<file path="src/rtl/alu_operand_stage.sv">
// ALU operand/destination selection with write-back forwarding, registered behind
// a valid/ready pipeline stage with a one-entry skid buffer.
module alu_operand_stage #(
    parameter int DATA_W = 16,
    parameter int IMM_W  = 5,
    parameter int REG_AW = 5
) (
    input  logic              clk,
    input  logic              rst_n,
    input  logic              in_valid,
    output logic              in_ready,
    input  logic [1:0]        b_mode,
    input  logic              dst_sel,
    input  logic [REG_AW-1:0] rs_addr,
    input  logic [REG_AW-1:0] rt_addr,
    input  logic [REG_AW-1:0] rd_addr,
    input  logic [DATA_W-1:0] rs_data,
    input  logic [DATA_W-1:0] rt_data,
    input  logic [IMM_W-1:0]  imm,
    input  logic              wb_we,
    input  logic [REG_AW-1:0] wb_addr,
    input  logic [DATA_W-1:0] wb_data,
    output logic              out_valid,
    input  logic              out_ready,
    output logic [DATA_W-1:0] op_a,
    output logic [DATA_W-1:0] op_b,
    output logic [REG_AW-1:0] dst_addr
);

    typedef enum logic [1:0] {EMPTY, FULL, SKID} state_t;

    state_t            state;
    logic              fwd_a;
    logic              fwd_b;
    logic [DATA_W-1:0] rb;
    logic [DATA_W-1:0] new_a;
    logic [DATA_W-1:0] new_b;
    logic [REG_AW-1:0] new_dst;
    logic [DATA_W-1:0] skid_a;
    logic [DATA_W-1:0] skid_b;
    logic [REG_AW-1:0] skid_dst;
    logic              accept;
    logic              consume;

    // Register 0 reads as zero, so a write-back to it must never be forwarded.
    always_comb begin
        fwd_a   = wb_we && (wb_addr == rs_addr) && (rs_addr != '0);
        fwd_b   = wb_we && (wb_addr == rt_addr) && (rt_addr != '0);
        new_a   = fwd_a ? wb_data : rs_data;
        rb      = fwd_b ? wb_data : rt_data;
        new_dst = dst_sel ? rd_addr : rt_addr;
        case (b_mode)
            2'd0:    new_b = rb;
            2'd1:    new_b = {{(DATA_W-IMM_W){1'b0}}, imm};
            2'd2:    new_b = {{(DATA_W-IMM_W){imm[IMM_W-1]}}, imm};
            default: new_b = '0;
        endcase
    end

    assign accept  = in_valid && in_ready;
    assign consume = out_valid && out_ready;

    // in_ready is registered: it only drops once the skid entry is occupied.
    always_ff @(posedge clk or negedge rst_n) begin
        if (!rst_n) begin
            state     <= EMPTY;
            out_valid <= 1'b0;
            in_ready  <= 1'b1;
            op_a      <= '0;
            op_b      <= '0;
            dst_addr  <= '0;
            skid_a    <= '0;
            skid_b    <= '0;
            skid_dst  <= '0;
        end else begin
            case (state)
                EMPTY: begin
                    if (accept) begin
                        op_a      <= new_a;
                        op_b      <= new_b;
                        dst_addr  <= new_dst;
                        out_valid <= 1'b1;
                        state     <= FULL;
                    end
                end
                FULL: begin
                    if (accept && consume) begin
                        op_a     <= new_a;
                        op_b     <= new_b;
                        dst_addr <= new_dst;
                    end else if (accept) begin
                        skid_a   <= new_a;
                        skid_b   <= new_b;
                        skid_dst <= new_dst;
                        in_ready <= 1'b0;
                        state    <= SKID;
                    end else if (consume) begin
                        out_valid <= 1'b0;
                        state     <= EMPTY;
                    end
                end
                SKID: begin
                    if (consume) begin
                        op_a     <= skid_a;
                        op_b     <= skid_b;
                        dst_addr <= skid_dst;
                        in_ready <= 1'b1;
                        state    <= FULL;
                    end
                end
                default: begin
                    state     <= EMPTY;
                    out_valid <= 1'b0;
                    in_ready  <= 1'b1;
                end
            endcase
        end
    end

endmodule

</file>
<file path="config.mk">
export PLATFORM = asap7
export DESIGN_NAME = alu_operand_stage
export DESIGN_NICKNAME = d
export VERILOG_FILES = /design/src/rtl/alu_operand_stage.sv
export SDC_FILE = /design/constraint.sdc
export NUM_CORES = 1
export LEC_CHECK = 0
export ABC_AREA = 1
export BUFFER_PORTS_ARGS = -buffer_cell BUFx3_ASAP7_75t_R
export CORE_MARGIN = 0.5
export CORE_UTILIZATION = 44
export CORNER = BC
export DETAILED_ROUTE_END_ITERATION = 7
export GPL_TIMING_DRIVEN = 0
export PLACE_DENSITY_LB_ADDON = 0.05
export SLEW_MARGIN = 20
export SYNTH_ARGS = -nofsm -noshare
export SYNTH_HDL_FRONTEND = slang
export SYNTH_SLANG_ARGS = --single-unit
</file>
<file path="constraint.sdc">
# times in ps, capacitances in fF
create_clock -name clk -period 395 [get_ports clk]
set_input_delay 19.75 -clock clk [delete_from_list [all_inputs] [get_ports clk]]
set_output_delay 19.75 -clock clk [all_outputs]
set_load 3 [all_outputs]
</file>
### Yosys cells after proc, flatten, opt, wreduce, memory -nomap -nowiden

Cells that the tools add are included.

* eq/ne operators: 14
* reduce and logical (&&, ||, !) cells: 17
* bitwise logic cells: 3
* multiplexer cells: 31

Operators with widths (count)
* one-hot mux 16 bit (3 select lines): 3
* two-way mux 16 bit: 8
* two-way mux 5 bit: 4
* one-hot mux 5 bit (3 select lines): 1
* inequality test 2 bit, second input constant: 7
* AND reduction 4 bit: 3
* equality test 5 bit: 2
* two-way mux 2 bit: 5
* nonzero test 5 bit: 2
* logical AND 1 bit: 7
* two-way mux 1 bit: 7
* one-hot mux 1 bit (3 select lines): 2
* one-hot mux 2 bit (3 select lines): 1
* AND reduction 5 bit: 1
* equality test 2 x 1 -> 1 bit, second input constant: 2
* equality test 2 bit, second input constant: 2
* zero test 2 bit: 2
* inequality test 3 bit, second input constant: 1
* inverter 1 bit: 3
* AND reduction 3 bit: 1
* nonzero test 3 bit: 1

* logic and storage cells: 74
* output and inout port bits: 39
* register bits after elaboration: 78

### Longest topological paths before layout

Gate-level depths: netlist of run 1.

* depth after elaboration: 7
* gate-level depth with buffers: 10

### Worst setup path before layout of run 1

No wires, ideal clock.

* path kind: reg-to-reg
* from: reg state[0]
* to: reg op_a[6]
* arrival time: 177.2 ps
* cell stages (with the launch flop): 10
* data required time: 380.0 ps
* setup slack: 202.7 ps
* cells stage by stage: DFFASRHQNx1 > INVx1 > NOR2x1 > NOR2x1 > NOR2x2 > INVx3 > BUFx6f > BUFx6f > NAND2x1 > OAI21x1

* longest elaborated chain between the ends: 3
* elaborated cells between the ends (all ways): 9
* classes of those cells: eq/ne (5); mux (1); reduce/logical (3)

Ends and longest elaborated chain
* start, declared: line 32 `state_t state;`
* start signal, assigned: line 66 `state <= EMPTY;`
* start signal, assigned: line 83 `state <= FULL;`
* start signal, assigned: line 96 `state <= SKID;`
* equality test 2 x 1 -> 1 bit (tied with other cells): line 76 `case (state)`
* inequality test 2 bit (no source line) or nonzero test 3 bit (tied branches)
* AND reduction 4 bit (no source line)
* end signal, assigned: line 79 `op_a <= new_a;`
* end signal, assigned: line 88 `op_a <= new_a;`
* end signal, assigned: line 104 `op_a <= skid_a;`
* end, declared: line 25 `output logic [DATA_W-1:0] op_a,`

Several ways; a longest one is shown, not always the timed one.
A chain may end at the register's enable or synchronous reset.

### Final worst setup path of run 1

* from: reg state[0]
* to: reg op_a[7]

The elaborated chain is that of the path after synthesis.

==> summary by stage, run 1 <==
GRT
In the global route stage, overall resource usage came out at 0.1053. The via count of the first global-routing pass is around 5.6k. The first global-routing pass estimated around 2700 um of wire. The maximum number of pins on one net before global-route repair is 79. The total grt overflow is 0.

Clocking
The post-CTS setup buffer count is 0. No sink is reached through more buffers than the 2 on the longest clock path. After clock tree synthesis, the clock-pin slew on the worst setup and hold paths is roughly 19 ps.

The H-tree level count is 3. TritonCTS built the clock tree. After clock tree synthesis, the flow added hold-fix buffers numbering 33. After clock tree synthesis, the repair step resized 0 gates. The later pin in the worst-skew pair is clocked with a latency of 48 ps. The number of CTS-inserted buffers is 9. The clock tree root buffer cell is BUFx4_ASAP7_75t_R. The number of sinks driven by the clock tree is 78.

Finish
The count of placed standard cells in the final layout, fillers left out is ~910. Compared with the post-synthesis result, the final layout area differs by 27.01%. The layout has 963 filler cells. The total area of multi-input combinational cells is 39.77 um^2. Measured on the finished design, the core utilization comes to 0.5746. Of the cells placed in the final design, the portion with a size suffix greater than 1 is 0.3432. In the final design database the tool counted just under 900 nets.

The count of inserted antenna diode cells is 0. The sequential cell area is between 20 and 30 um^2.

Logic synthesis
The area fraction of the dominant cell type after synthesis is 0.3827. DFFASRHQNx1_ASAP7_75t_R takes more of the synthesized area than any other cell. For this run, the number of Yosys warnings is 1. In this run, distinct cell masters in the synthesized netlist total 36. For this run, the register share of the synthesized area comes to 0.3827. Synthesis handed over a netlist of about 570 instances. The average size of a mapped cell is roughly 0.14 um^2. The count of state elements after synthesis is 78. The mapped netlist covers 77.26 um^2. By area the synthesized netlist is led by DFFASRHQNx1_ASAP7_75t_R (38%), OAI21x1_ASAP7_75t_R (12%), AOI21x1_ASAP7_75t_R (7.5%).

Drt
The number of routed nets with antenna violations is 0. The routed layout has about 5.8k vias. The DRC marker count from the first detailed-route iteration is 119. In the routed layout, each cell is associated on average with a via count of between 6 and 7. After detailed routing, the number of remaining DRC violations is 0. The first TritonRoute pass finished after 3 iterations.

After detailed routing, the average wire length per cell comes to between 1.5 and 2 um. Summed over all layers, the routed wires come to around 1700 um.

Floorplanning
In this run the standard cell core region covers around 170 um^2. The die is roughly 14 um wide. The total die area is 203.1 um^2. The floorplan has 48 rows. The number of top-level design ports is between 100 and 150.

The initial core utilization is 0.4524. The die extent in y is 14.25 um.

STA
Setup repair after global routing left no endpoint under its margin. For the pin with the worst max-slew slack, the measured transition is ~230 ps. The number of endpoints with negative hold slack in the final report is 5.

In this run the tightest slew margin relative to its limit is 0.2805. Setup violations remaining at the end of the flow were counted as 0. The worst hold margin is -10.59 ps.

The final max-slew violation count was 0. Clock skew on the completed layout was measured at slightly below 3 ps. Static timing analysis puts the maximum clock frequency at between 4000 and 5000 MHz. The sum of negative setup slack is 0 ps. Setup slack closes at approximately 170 ps. The clock period minus worst slack is roughly 220 ps. Dividing the final minimum period by the clock period gives 0.5607.

Place
The global placement routability congestion is about 0.57. Prior to clock tree synthesis, the placed netlist has a worst setup slack of between 150 and 200 ps. The number of buffers added on ports is between 100 and 150. Summed over all nets, the half-perimeter wirelength after detailed placement is 1310 um. The total instance count after detailed placement is 857.

Worst hold path
The class of the most critical hold timing path is in -> async.

Pwr
Overall power consumption after layout is estimated at between 1500 and 2000 uW. Summed over all cells, the static leakage comes to between 0.05 and 0.06 uW. The power per cell area is roughly 18000 nW/um^2. The peak supply drop is roughly 3600 uV.

Setup path
The worst path arrival time is between 200 and 300 ps. The startpoint-to-endpoint class of the critical path is reg -> reg. Counting cells, the worst reg-to-reg path comes to 9. The worst-path maximum fanout is 10. The data required time at the worst endpoint is ~430 ps. The type of element capturing the critical path is a flop. The startpoint type of the worst setup path is a flop.

Run
The reported max-cap violation count is 0.

Outcome
The run finished, with violations left. The checks that failed: negative hold slack.
## stage by stage
stage | cell area, um^2 | hold slack (ps)
2_1_floorplan | 80.63 | -6.042
3_3_place_gp | 93.84 | 39.90
3_5_place_dp | 93.84 | 40.55
4_1_cts | 98.12 | 1.048
5_1_grt | 98.12 | 0.7475
6_report | 98.12 | -10.59
## final cells by class
cell class,instances,area share
buffer,36,0.04354
clock buffer,12,0.01590
clock inverter,4,0.003269
inverter,79,0.03670
multi-input combinational,371,0.4053
sequential,78,0.3013
tap,96,0.02853
tie,78,0.03477
timing repair buffer,152,0.1306
## flip-flops by register name (all words and copies together), names as in the netlist
| name | flops |
|---|---|
| skid_b | 16 |
| dst_addr | 5 |
| skid_a | 16 |
| in_ready | 1 |
| out_valid | 1 |
| op_b | 16 |
| state | 2 |
| skid_dst | 5 |
| op_a | 16 |
## worst paths after layout
path                            slack, ps  endpoint   startpoint
worst max-delay path                  174   op_a[7]     state[0]
worst min-delay path                  -11   op_b[0]        rst_n
worst max register to register        174   op_a[7]     state[0]
worst min register to register         41  in_ready     in_ready
max in group asynchronous             325  in_ready        rst_n
min in group clk                        2  op_b[15]  rt_data[15]
## cells by family after synthesis
kind of cell / count (synthesis) / synth area share
AO/OA/AOI/OAI: 196 / 0.2787
AND/OR/NAND/NOR: 170 / 0.2253
buffers and inverters: 115 / 0.1019
flip-flops: 78 / 0.3827
XOR/XNOR: 5 / 0.01076
other: 1 / 0.0005661
## routing by layer
layer | share of wire | wire length, um | GRT usage
M2 | 0.40 | 674 | 0.2441
M3 | 0.50 | 852 | 0.2153
M4 | 0.073 | 124 | 0.02163
M5 | 0.029 | 50 | 0.03187
M6 | 0 | 0 | 0
M7 | 0 | 0 | 0
## power by group
| part | internal, uW | leakage, uW | switching [uW] |
|---|---|---|---|
| combinational | 423 | 0.0399 | 550 |
| sequential | 481 | 0.00896 | 70.9 |
| clock | 106 | 0.00152 | 112 |
## synth_stat cells
cell type and instances:
NAND2x2_ASAP7_75t_R 13, BUFx6f_ASAP7_75t_R 4, OA21x2_ASAP7_75t_R 4, AO22x1_ASAP7_75t_R 1
TIEHIx1_ASAP7_75t_R 1, BUFx2_ASAP7_75t_R 13, AND2x2_ASAP7_75t_R 27, INVx1_ASAP7_75t_R 71
NAND3x1_ASAP7_75t_R 1, AO21x1_ASAP7_75t_R 42, OA211x2_ASAP7_75t_R 5, BUFx12_ASAP7_75t_R 2
BUFx4_ASAP7_75t_R 2, XNOR2x2_ASAP7_75t_R 3, AO21x2_ASAP7_75t_R 10, AOI22x1_ASAP7_75t_R 3
BUFx4f_ASAP7_75t_R 3, NAND2x1_ASAP7_75t_R 63, NOR2x1_ASAP7_75t_R 26, INVx2_ASAP7_75t_R 6
AOI21x1_ASAP7_75t_R 50, INVx3_ASAP7_75t_R 2, OR3x1_ASAP7_75t_R 16, NOR2x2_ASAP7_75t_R 2
NAND3x2_ASAP7_75t_R 1, XNOR2x1_ASAP7_75t_R 2, BUFx8_ASAP7_75t_R 1, NOR3x1_ASAP7_75t_R 16
DFFASRHQNx1_ASAP7_75t_R 78, BUFx16f_ASAP7_75t_R 1, AND4x1_ASAP7_75t_R 1, OAI21x1_ASAP7_75t_R 81
BUFx12f_ASAP7_75t_R 2, AND3x1_ASAP7_75t_R 3, NOR3x2_ASAP7_75t_R 1, BUFx3_ASAP7_75t_R 8
## placed cells by master, fill, tap and decap left out, types with 2 or more instances in the layout
cell,instances
BUFx3_ASAP7_75t_R,127
OAI21x1_ASAP7_75t_R,81
DFFASRHQNx1_ASAP7_75t_R,78
TIEHIx1_ASAP7_75t_R,78
INVx1_ASAP7_75t_R,71
NAND2x1_ASAP7_75t_R,63
AOI21x1_ASAP7_75t_R,50
BUFx2_ASAP7_75t_R,46
AO21x1_ASAP7_75t_R,42
AND2x2_ASAP7_75t_R,27
NOR2x1_ASAP7_75t_R,26
OR3x1_ASAP7_75t_R,16
NOR3x1_ASAP7_75t_R,16
NAND2x2_ASAP7_75t_R,13
BUFx4_ASAP7_75t_R,11
AO21x2_ASAP7_75t_R,10
INVx2_ASAP7_75t_R,6
INVx3_ASAP7_75t_R,5
OA211x2_ASAP7_75t_R,5
OA21x2_ASAP7_75t_R,4
BUFx6f_ASAP7_75t_R,4
BUFx12_ASAP7_75t_R,4
AND3x1_ASAP7_75t_R,3
BUFx4f_ASAP7_75t_R,3
AOI22x1_ASAP7_75t_R,3
XNOR2x2_ASAP7_75t_R,3
NOR2x2_ASAP7_75t_R,2
XNOR2x1_ASAP7_75t_R,2
BUFx12f_ASAP7_75t_R,2
BUFx8_ASAP7_75t_R,2
## critical path: stages (launching register included)
cell,delay [ps]
DFFASRHQNx1_ASAP7_75t_R,51
INVx1_ASAP7_75t_R,26
NOR2x1_ASAP7_75t_R,22
NOR2x1_ASAP7_75t_R,16
NOR2x2_ASAP7_75t_R,16
INVx3_ASAP7_75t_R,14
BUFx6f_ASAP7_75t_R,20
BUFx6f_ASAP7_75t_R,18
NAND2x1_ASAP7_75t_R,11
OAI21x1_ASAP7_75t_R,7
Note: power is estimated with default switching activity, not from simulation.
==> run 2, diff against run 1 <==
ABC_AREA = 0   (was 1)
clock period = 190 ps   (was 395 ps; I/O delays follow)
==> run 2 against run 1 <==
The run now ends clean. Clock skew rose by 0.22 ps. Non-clock buffer count grew 86. Routed wire length rose by 4.1%. Sequential power up 110%. Global-route usage grew 1.0 points. Critical path type unchanged. Critical endpoint is now op_b[12].
==> summary by stage, run 2 <==
GRT
For this run the aggregate overflow at the end of global routing stands at 0. For this run, global-route usage on M4 was measured as 0.02147. The M2 layer usage reported by global route is 0.2634. For this run, global-route usage on M3 was measured as 0.2398.

The layer carrying the most global-route usage is M2. The maximum number of pins on one net before global-route repair is a little under 80. For this run, the total global-route usage over all layers was measured as 0.1153. The via count of the first global-routing pass is a little under 6k.

The wire length of the first global-routing pass is about 2800 um.

Setup path
For flop-to-flop paths, the worst setup slack is between 2 and 2.5 ps. Walking the worst path, the cells encountered are INVx1 -> AND2x2 -> BUFx3 -> BUFx4f -> AOI21x1 -> AO22x1. The highest cell delay on the worst timing path is ~52 ps.

In this run the number of cells on the critical path is 6. The startpoint type of the worst setup path is a flop. On the critical path the largest part of the delay comes from buffers and inverters.

The worst-path maximum fanout is 10. The critical path starts at state[1]. The setup path with the least slack is of type reg -> reg.

STA puts the critical path data required time at between 200 and 250 ps. The type of element capturing the critical path is a flop. The largest individual stage delay along the critical path comes from the cell DFFASRHQNx1_ASAP7_75t_R.

The number of cells on the worst reg-to-reg path is 6. The worst reg2reg path startpoint is state[1]. In this run the worst setup path terminates at op_b[12].

At the worst endpoint, the arrival time is 223 ps. The endpoint identified for the worst register-to-register timing path is op_b[12]. The number of buffers and inverters on the critical path is 3.

STA
For the pin with the worst max-slew slack, the measured transition is 199.2 ps. On the final layout, the worst clock skew is around 3.1 ps. The count of final setup violators is 0. The final max-slew violation count is 0. Derived from the worst setup path, the maximum achievable clock frequency is between 5000 and 6000 MHz.

The clock period minus worst slack is about 190 ps. The worst pin sits at a relative slew slack of 0.3776. The worst hold margin is 0.6441 ps.

The period utilization is 0.9882. The number of endpoints with negative hold slack in the final report was 0. Setup repair after global routing could not meet its margin everywhere.

Drt
The post-detailed-routing wire length is around 1800 um. The post-route M2 wirelength is about 650 um. The routed design uses roughly 140 um of M4 wire. The residual DRC count is 0.

The M3 layer wire length in the routed design is roughly 900 um. The routed via count is 6104. The routed via count divided by cell count is ~6.9.

The number of routed nets with antenna violations is 0. In this run, the number of DRC markers left after iteration 0 of detailed routing was 169. After detailed routing, the average wire length per cell comes to 1.989 um.

The number of iterations in the first detailed-routing pass is 4.

Logic synthesis
Of the post-synthesis cell area, the dominant cell type holds 0.4079. The count of state elements after synthesis is a little under 80. The post-synthesis cell count is around 470. The mapped netlist covers slightly above 70 um^2.

The most used standard cell by instance count after synthesis is DFFASRHQNx1_ASAP7_75t_R. The most instantiated flip-flop cell in the synthesis netlist is DFFASRHQNx1_ASAP7_75t_R. The average size of a mapped cell is roughly 0.15 um^2. The share of the Yosys chip area taken by registers is 0.4079. The proportion of register bits with asynchronous set or reset after synthesis is 1.000. By count the netlist is led by DFFASRHQNx1_ASAP7_75t_R (78), INVx1_ASAP7_75t_R (55), AOI21x1_ASAP7_75t_R (51), AND2x2_ASAP7_75t_R (46), BUFx2_ASAP7_75t_R (29).

The yosys synthesis warning count is 1. Synthesis instantiated 33 different standard cells from the library. By area the synthesized netlist is led by DFFASRHQNx1_ASAP7_75t_R (41%), AOI21x1_ASAP7_75t_R (8.2%), AO31x2_ASAP7_75t_R (7.1%).

The largest area contributor in the netlist is DFFASRHQNx1_ASAP7_75t_R.

Place
The half-perimeter wire length after detailed placement is around 1300 um. The number of buffers added on ports is ~120. The congestion estimate from routability-driven global placement came to 0.5513.

Worst hold path
In this run the worst hold path is classified as in -> async.

Floorplanning
The horizontal die dimension is ~14 um. The initial core utilization is 0.4483. In this run the count of I/O pins placed on the die edge is 120. The floorplan step defined a die boundary enclosing 191.4 um^2.

The core region is 161.7 um^2. The total number of placement rows is 47. The die extent in y is between 10 and 15 um.

Clocking
After clock tree synthesis, the clock-pin slew on the worst setup and hold paths is 18 ps. The buffer levels on the longest clock path is 2. The number of sinks driven by the clock tree is 78. The clock tree root buffer cell is BUFx4_ASAP7_75t_R. TritonCTS built the clock tree. The clock latency on the worst-skew pair is 47 ps.

The number of CTS-inserted buffers is 9. The H-tree generated during clock tree synthesis spans 3 levels.

Finish
The final cell utilization of the core is 0.6180. Leaving out fill and tap cells, the most frequent cell in the layout is BUFx3_ASAP7_75t_R. The final-stage net count is between 800 and 900. Fill cells in the final layout number about 890. The synthesis-to-finish area growth is 37.87%.

The share of post-route cells with drive strength above 1 is 0.4843. In the layout the commonest cells are BUFx3_ASAP7_75t_R (135), BUFx2_ASAP7_75t_R (130), DFFASRHQNx1_ASAP7_75t_R (78), TIEHIx1_ASAP7_75t_R (78), INVx1_ASAP7_75t_R (55). The repair_antennas step left the layout with diodes totalling 0.

Pwr
In this run the static leakage power is roughly 0.053 uW. Power spread over the standard cell area amounts to 26180 nW/um^2. Across the VDD grid, the largest voltage drop is around 6600 uV.

The design draws about 2600 uW.

Run
The tool flagged a number of max-cap violations equal to 0.

Outcome
The flow ran to the end, and the final reports show no timing, DRC or antenna violations.
run 2: worst min-delay path by stage:
stage | depth (start not counted) | endpoint | slack (ps)
floorplan | 0 | in_ready | -16
global placement | 3 | skid_a[7] | 28
detailed placement | 3 | skid_a[8] | 28
CTS | 4 | skid_dst[4] | 0.008
global route | 4 | skid_dst[3] | 0.5
finish | 2 | op_a[9] | 0.6
run 2: stage by stage:
step           std cells  cell area (um^2)  setup WS (ps)  setup TNS (ps)
6_report             891             99.95          2.234               0
5_1_grt              891             99.95         -2.054          -12.69
4_1_cts              879             98.69         0.4697               0
3_5_place_dp         759             89.03         -10.75          -295.9
3_3_place_gp         759             89.03         -8.674          -271.8
2_1_floorplan        546             75.87          1.157               0
run 2: report_power, final:
part	internal (uW)	switching, uW
logic	562	486
clock network	215	216
registers	980	158
total	1760	860
run 2: layer usage:
metal  share of wire  vias up
M6                 0        0
M3              0.51      394
M5             0.041        0
M2              0.36     3338
M1                 -     2267
M7                 0        -
M4             0.080      105
run 2: logic make-up (layout without fill, tap and decap cells):
family | count (synthesis) | count (layout) | share of synthesized area
AOI/OAI and AO/OA | 161 | 161 | 0.3248
xor gates and xnor gates | 10 | 10 | 0.02233
buffers and inverters | 97 | 348 | 0.08447
DFF | 78 | 78 | 0.4079
other | 1 | 78 | 0.0006034
and+or+nand+nor | 122 | 122 | 0.1599
run 2: cell type report:
| type | count | area [um^2] | share of cell area |
|---|---|---|---|
| Sequential cell | 78 | 29.57 | 0.2958 |
| Buffer | 39 | 3.820 | 0.03822 |
| Clock inverter | 2 | 0.1604 | 0.001605 |
| Timing Repair Buffer | 235 | 19.07 | 0.1908 |
| Tap cell | 94 | 2.741 | 0.02743 |
| Clock buffer | 14 | 1.648 | 0.01648 |
| Inverter | 58 | 2.581 | 0.02582 |
| Multi-Input combinational cell | 293 | 36.95 | 0.3697 |
| Tie cell | 78 | 3.412 | 0.03414 |
run 2: repair_timing:
action | 4_1_cts | 5_1_grt
gates resized for setup | 11 | 5
endpoints found under the hold margin | 79 | 4
endpoints found under the setup margin | 46 | 45
pin swaps | 0 | 1
setup buffers | 2 | 8
hold buffers | 102 | 4
gates cloned | 0 | 0
run 2: worst reg2reg max path: cells and delay by family, from the launching register on:
kind,cells,stage delay (ps)
simple gates,1,27
buf+inv,3,65
flops,1,52
compound gates,2,31
==> run 3, diff against run 2 <==
SETUP_SLACK_MARGIN = 40.0   (was unset)
==> run 3 against run 2 <==
Worst setup slack gained 8.7 ps. Clock skew grew 0.32 ps. Clock power shrank 3%. Die area is the same. Critical endpoint is now skid_b[9]. Largest cell class unchanged. Highest routed layer unchanged.
==> summary by stage, run 3 (synthesis gave the netlist of run 2 again) <==
Clocking
The clock transition at the registers of the reported paths is around 18 ps. The number of CTS-inserted buffers is 9. The H-tree was split into 3 levels.

TritonCTS built the clock tree. The buffer levels on the longest clock path is 2. Clock tree synthesis found a total of approximately 80 sinks.

The clock tree root buffer cell is BUFx4_ASAP7_75t_R. The clock reaches the later pin of the worst-skew pair after about 48 ps.

Drt
The first TritonRoute pass finished after 4 iterations. The routed via count divided by cell count is approximately 6.8. The M3 layer wire length in the routed design is around 950 um. The DRC marker count from the first detailed-route iteration is between 100 and 150. The M4 routed wirelength is between 100 and 150 um. The detailed router placed between 6k and 7k vias in this run. In the final routing, the length of wire on M2 measures ~660 um.

After detailed routing, no signal wire sits above M5. The residual DRC count is 0. The final layout contains routed wiring with a total length of roughly 1800 um. The number of routed nets with antenna violations is 0. Dividing the detail-routed wire length by the instance count gives between 2 and 2.5 um.

Setup path
The worst setup path is launched from a flop. At the worst endpoint, the required time is around 230 ps. The worst-path maximum fanout is 7. Data on the critical path arrives at its endpoint at approximately 210 ps. The startpoint-to-endpoint class of the critical path is reg -> reg. The minimum setup slack among reg-to-reg paths is approximately 11 ps. The type of element capturing the critical path is a flop.

GRT
For this run, the total global-route usage over all layers was measured as 0.1185. The maximum number of pins on one net before global-route repair is 79. The via count of the first global-routing pass came to approximately 6k. Summed over all layers, the global routing overflow is 0. The wire length of the first global-routing pass is 2877 um.

Pwr
IR analysis of the VDD net gives a maximum drop of 6911 uV. The power per cell area is between 20000 and 30000 nW/um^2. In this run the static leakage power is between 0.05 and 0.06 uW.

The total power is roughly 2600 uW.

Finish
Leaving out fill and tap cells, the most frequent cell in the layout is BUFx3_ASAP7_75t_R. The repair_antennas step left the layout with diodes totalling 0. Leaving out fill and tap cells, the most frequent cells in the layout are BUFx3_ASAP7_75t_R (138), BUFx2_ASAP7_75t_R (124), DFFASRHQNx1_ASAP7_75t_R (78), TIEHIx1_ASAP7_75t_R (78), INVx1_ASAP7_75t_R (55). From synthesis to final layout, the design area changed by 39.88%. The final cell utilization of the core is 0.6270.

The filler cells instantiated in the layout total 843. The share of post-route cells with drive strength above 1 is 0.4907. After the last flow step, the layout net total stands at 879.

STA
The worst hold margin is ~1.5 ps. The final max-slew violation count was 0. The sum of negative setup slack is 0 ps. The count of final setup violators is 0.

At the pin with the least slew margin, the transition time is 204.0 ps. The highest achievable clock rate is ~5600 MHz. In the finished design, the share of the clock period the worst path needs comes to 0.9426. The clock period minus worst slack is 179.1 ps. The tightest slew margin relative to the limit is 0.3626.

The clock arrives with 3.457 ps of skew. Setup repair after global routing could not meet its margin everywhere. The number of endpoints with negative hold slack in the final report is 0.

Run
Across the run, the number of max-cap violations was 0.

Floorplanning
The number of top-level design ports is 120. The initial core utilization is 0.4483. The die extent in y is around 14 um.

The horizontal die dimension is around 14 um. The core region is ~160 um^2. The total number of placement rows is between 40 and 50. The die covers 191.4 um^2.

Place
In this run the tool buffered the top-level ports with ~120 buffer cells. The half-perimeter wire length after detailed placement is 1286 um. The global placement routability congestion is 0.5325.

Outcome
The run finished with clean final reports.

Worst hold path
The class of the most critical hold timing path is in -> reg.
[run 3: area by class of cell]
type                            count  area [um^2]  area share
Multi-Input combinational cell    294        37.08      0.3656
Sequential cell                    78        29.57      0.2916
Timing Repair Buffer              240        19.79      0.1951
Buffer                             39        4.520     0.04457
Tie cell                           78        3.412     0.03364
Tap cell                           94        2.741     0.02703
Inverter                           58        2.581     0.02545
Clock buffer                       14        1.545     0.01524
Clock inverter                      2       0.1750    0.001725
[run 3: layer usage]
layer,track usage,up-vias
M7,0,-
M6,0,0
M5,0.04194,0
M4,0.02127,108
M3,0.2518,343
M2,0.2615,3351
M1,-,2282
[run 3: final timing paths]
check / to / depth (start not counted) / startpoint
min reg2reg: op_a[3] / 1 / op_a[3]
max: skid_b[9] / 6 / in_ready
max in group asynchronous: in_ready / 2 / rst_n
min: skid_dst[3] / 4 / rd_addr[3]
max reg2reg: skid_b[9] / 6 / in_ready
min in group asynchronous: op_a[9] / 2 / rst_n
[run 3: worst max-delay path, cell delays in order (launching register included)]
cell                     delay, ps
DFFASRHQNx1_ASAP7_75t_R         50
INVx2_ASAP7_75t_R               10
AND3x4_ASAP7_75t_R              26
AND2x4_ASAP7_75t_R              17
AND4x1_ASAP7_75t_R              26
BUFx3_ASAP7_75t_R               18
AO221x1_ASAP7_75t_R             17
[run 3: power breakdown]
group,internal (uW),switching (uW),leakage [uW],total [uW]
sequential,980,157,0.00922,1140
combinational,557,483,0.0451,1040
clock,199,220,0.00133,419
total,1740,860,0.0557,2600
[run 3: per-stage QoR]
step                      std cells  cell area [um^2]  setup slack [ps]
final                           897             101.4             10.91
after global routing            897             101.4             6.843
after CTS                       894             101.1             12.68
after detailed placement        759             89.94             6.923
after global placement          759             89.94             8.518
after floorplan                 546             76.79             15.55
[run 3: repair_timing]
item	4_1_cts	5_1_grt
endpoints found under the setup margin	75	76
setup buffers	8	1
hold buffers	105	2
gates resized for setup	20	3
cloned	6	0
pin swaps	2	0
endpoints found under the hold margin	85	2
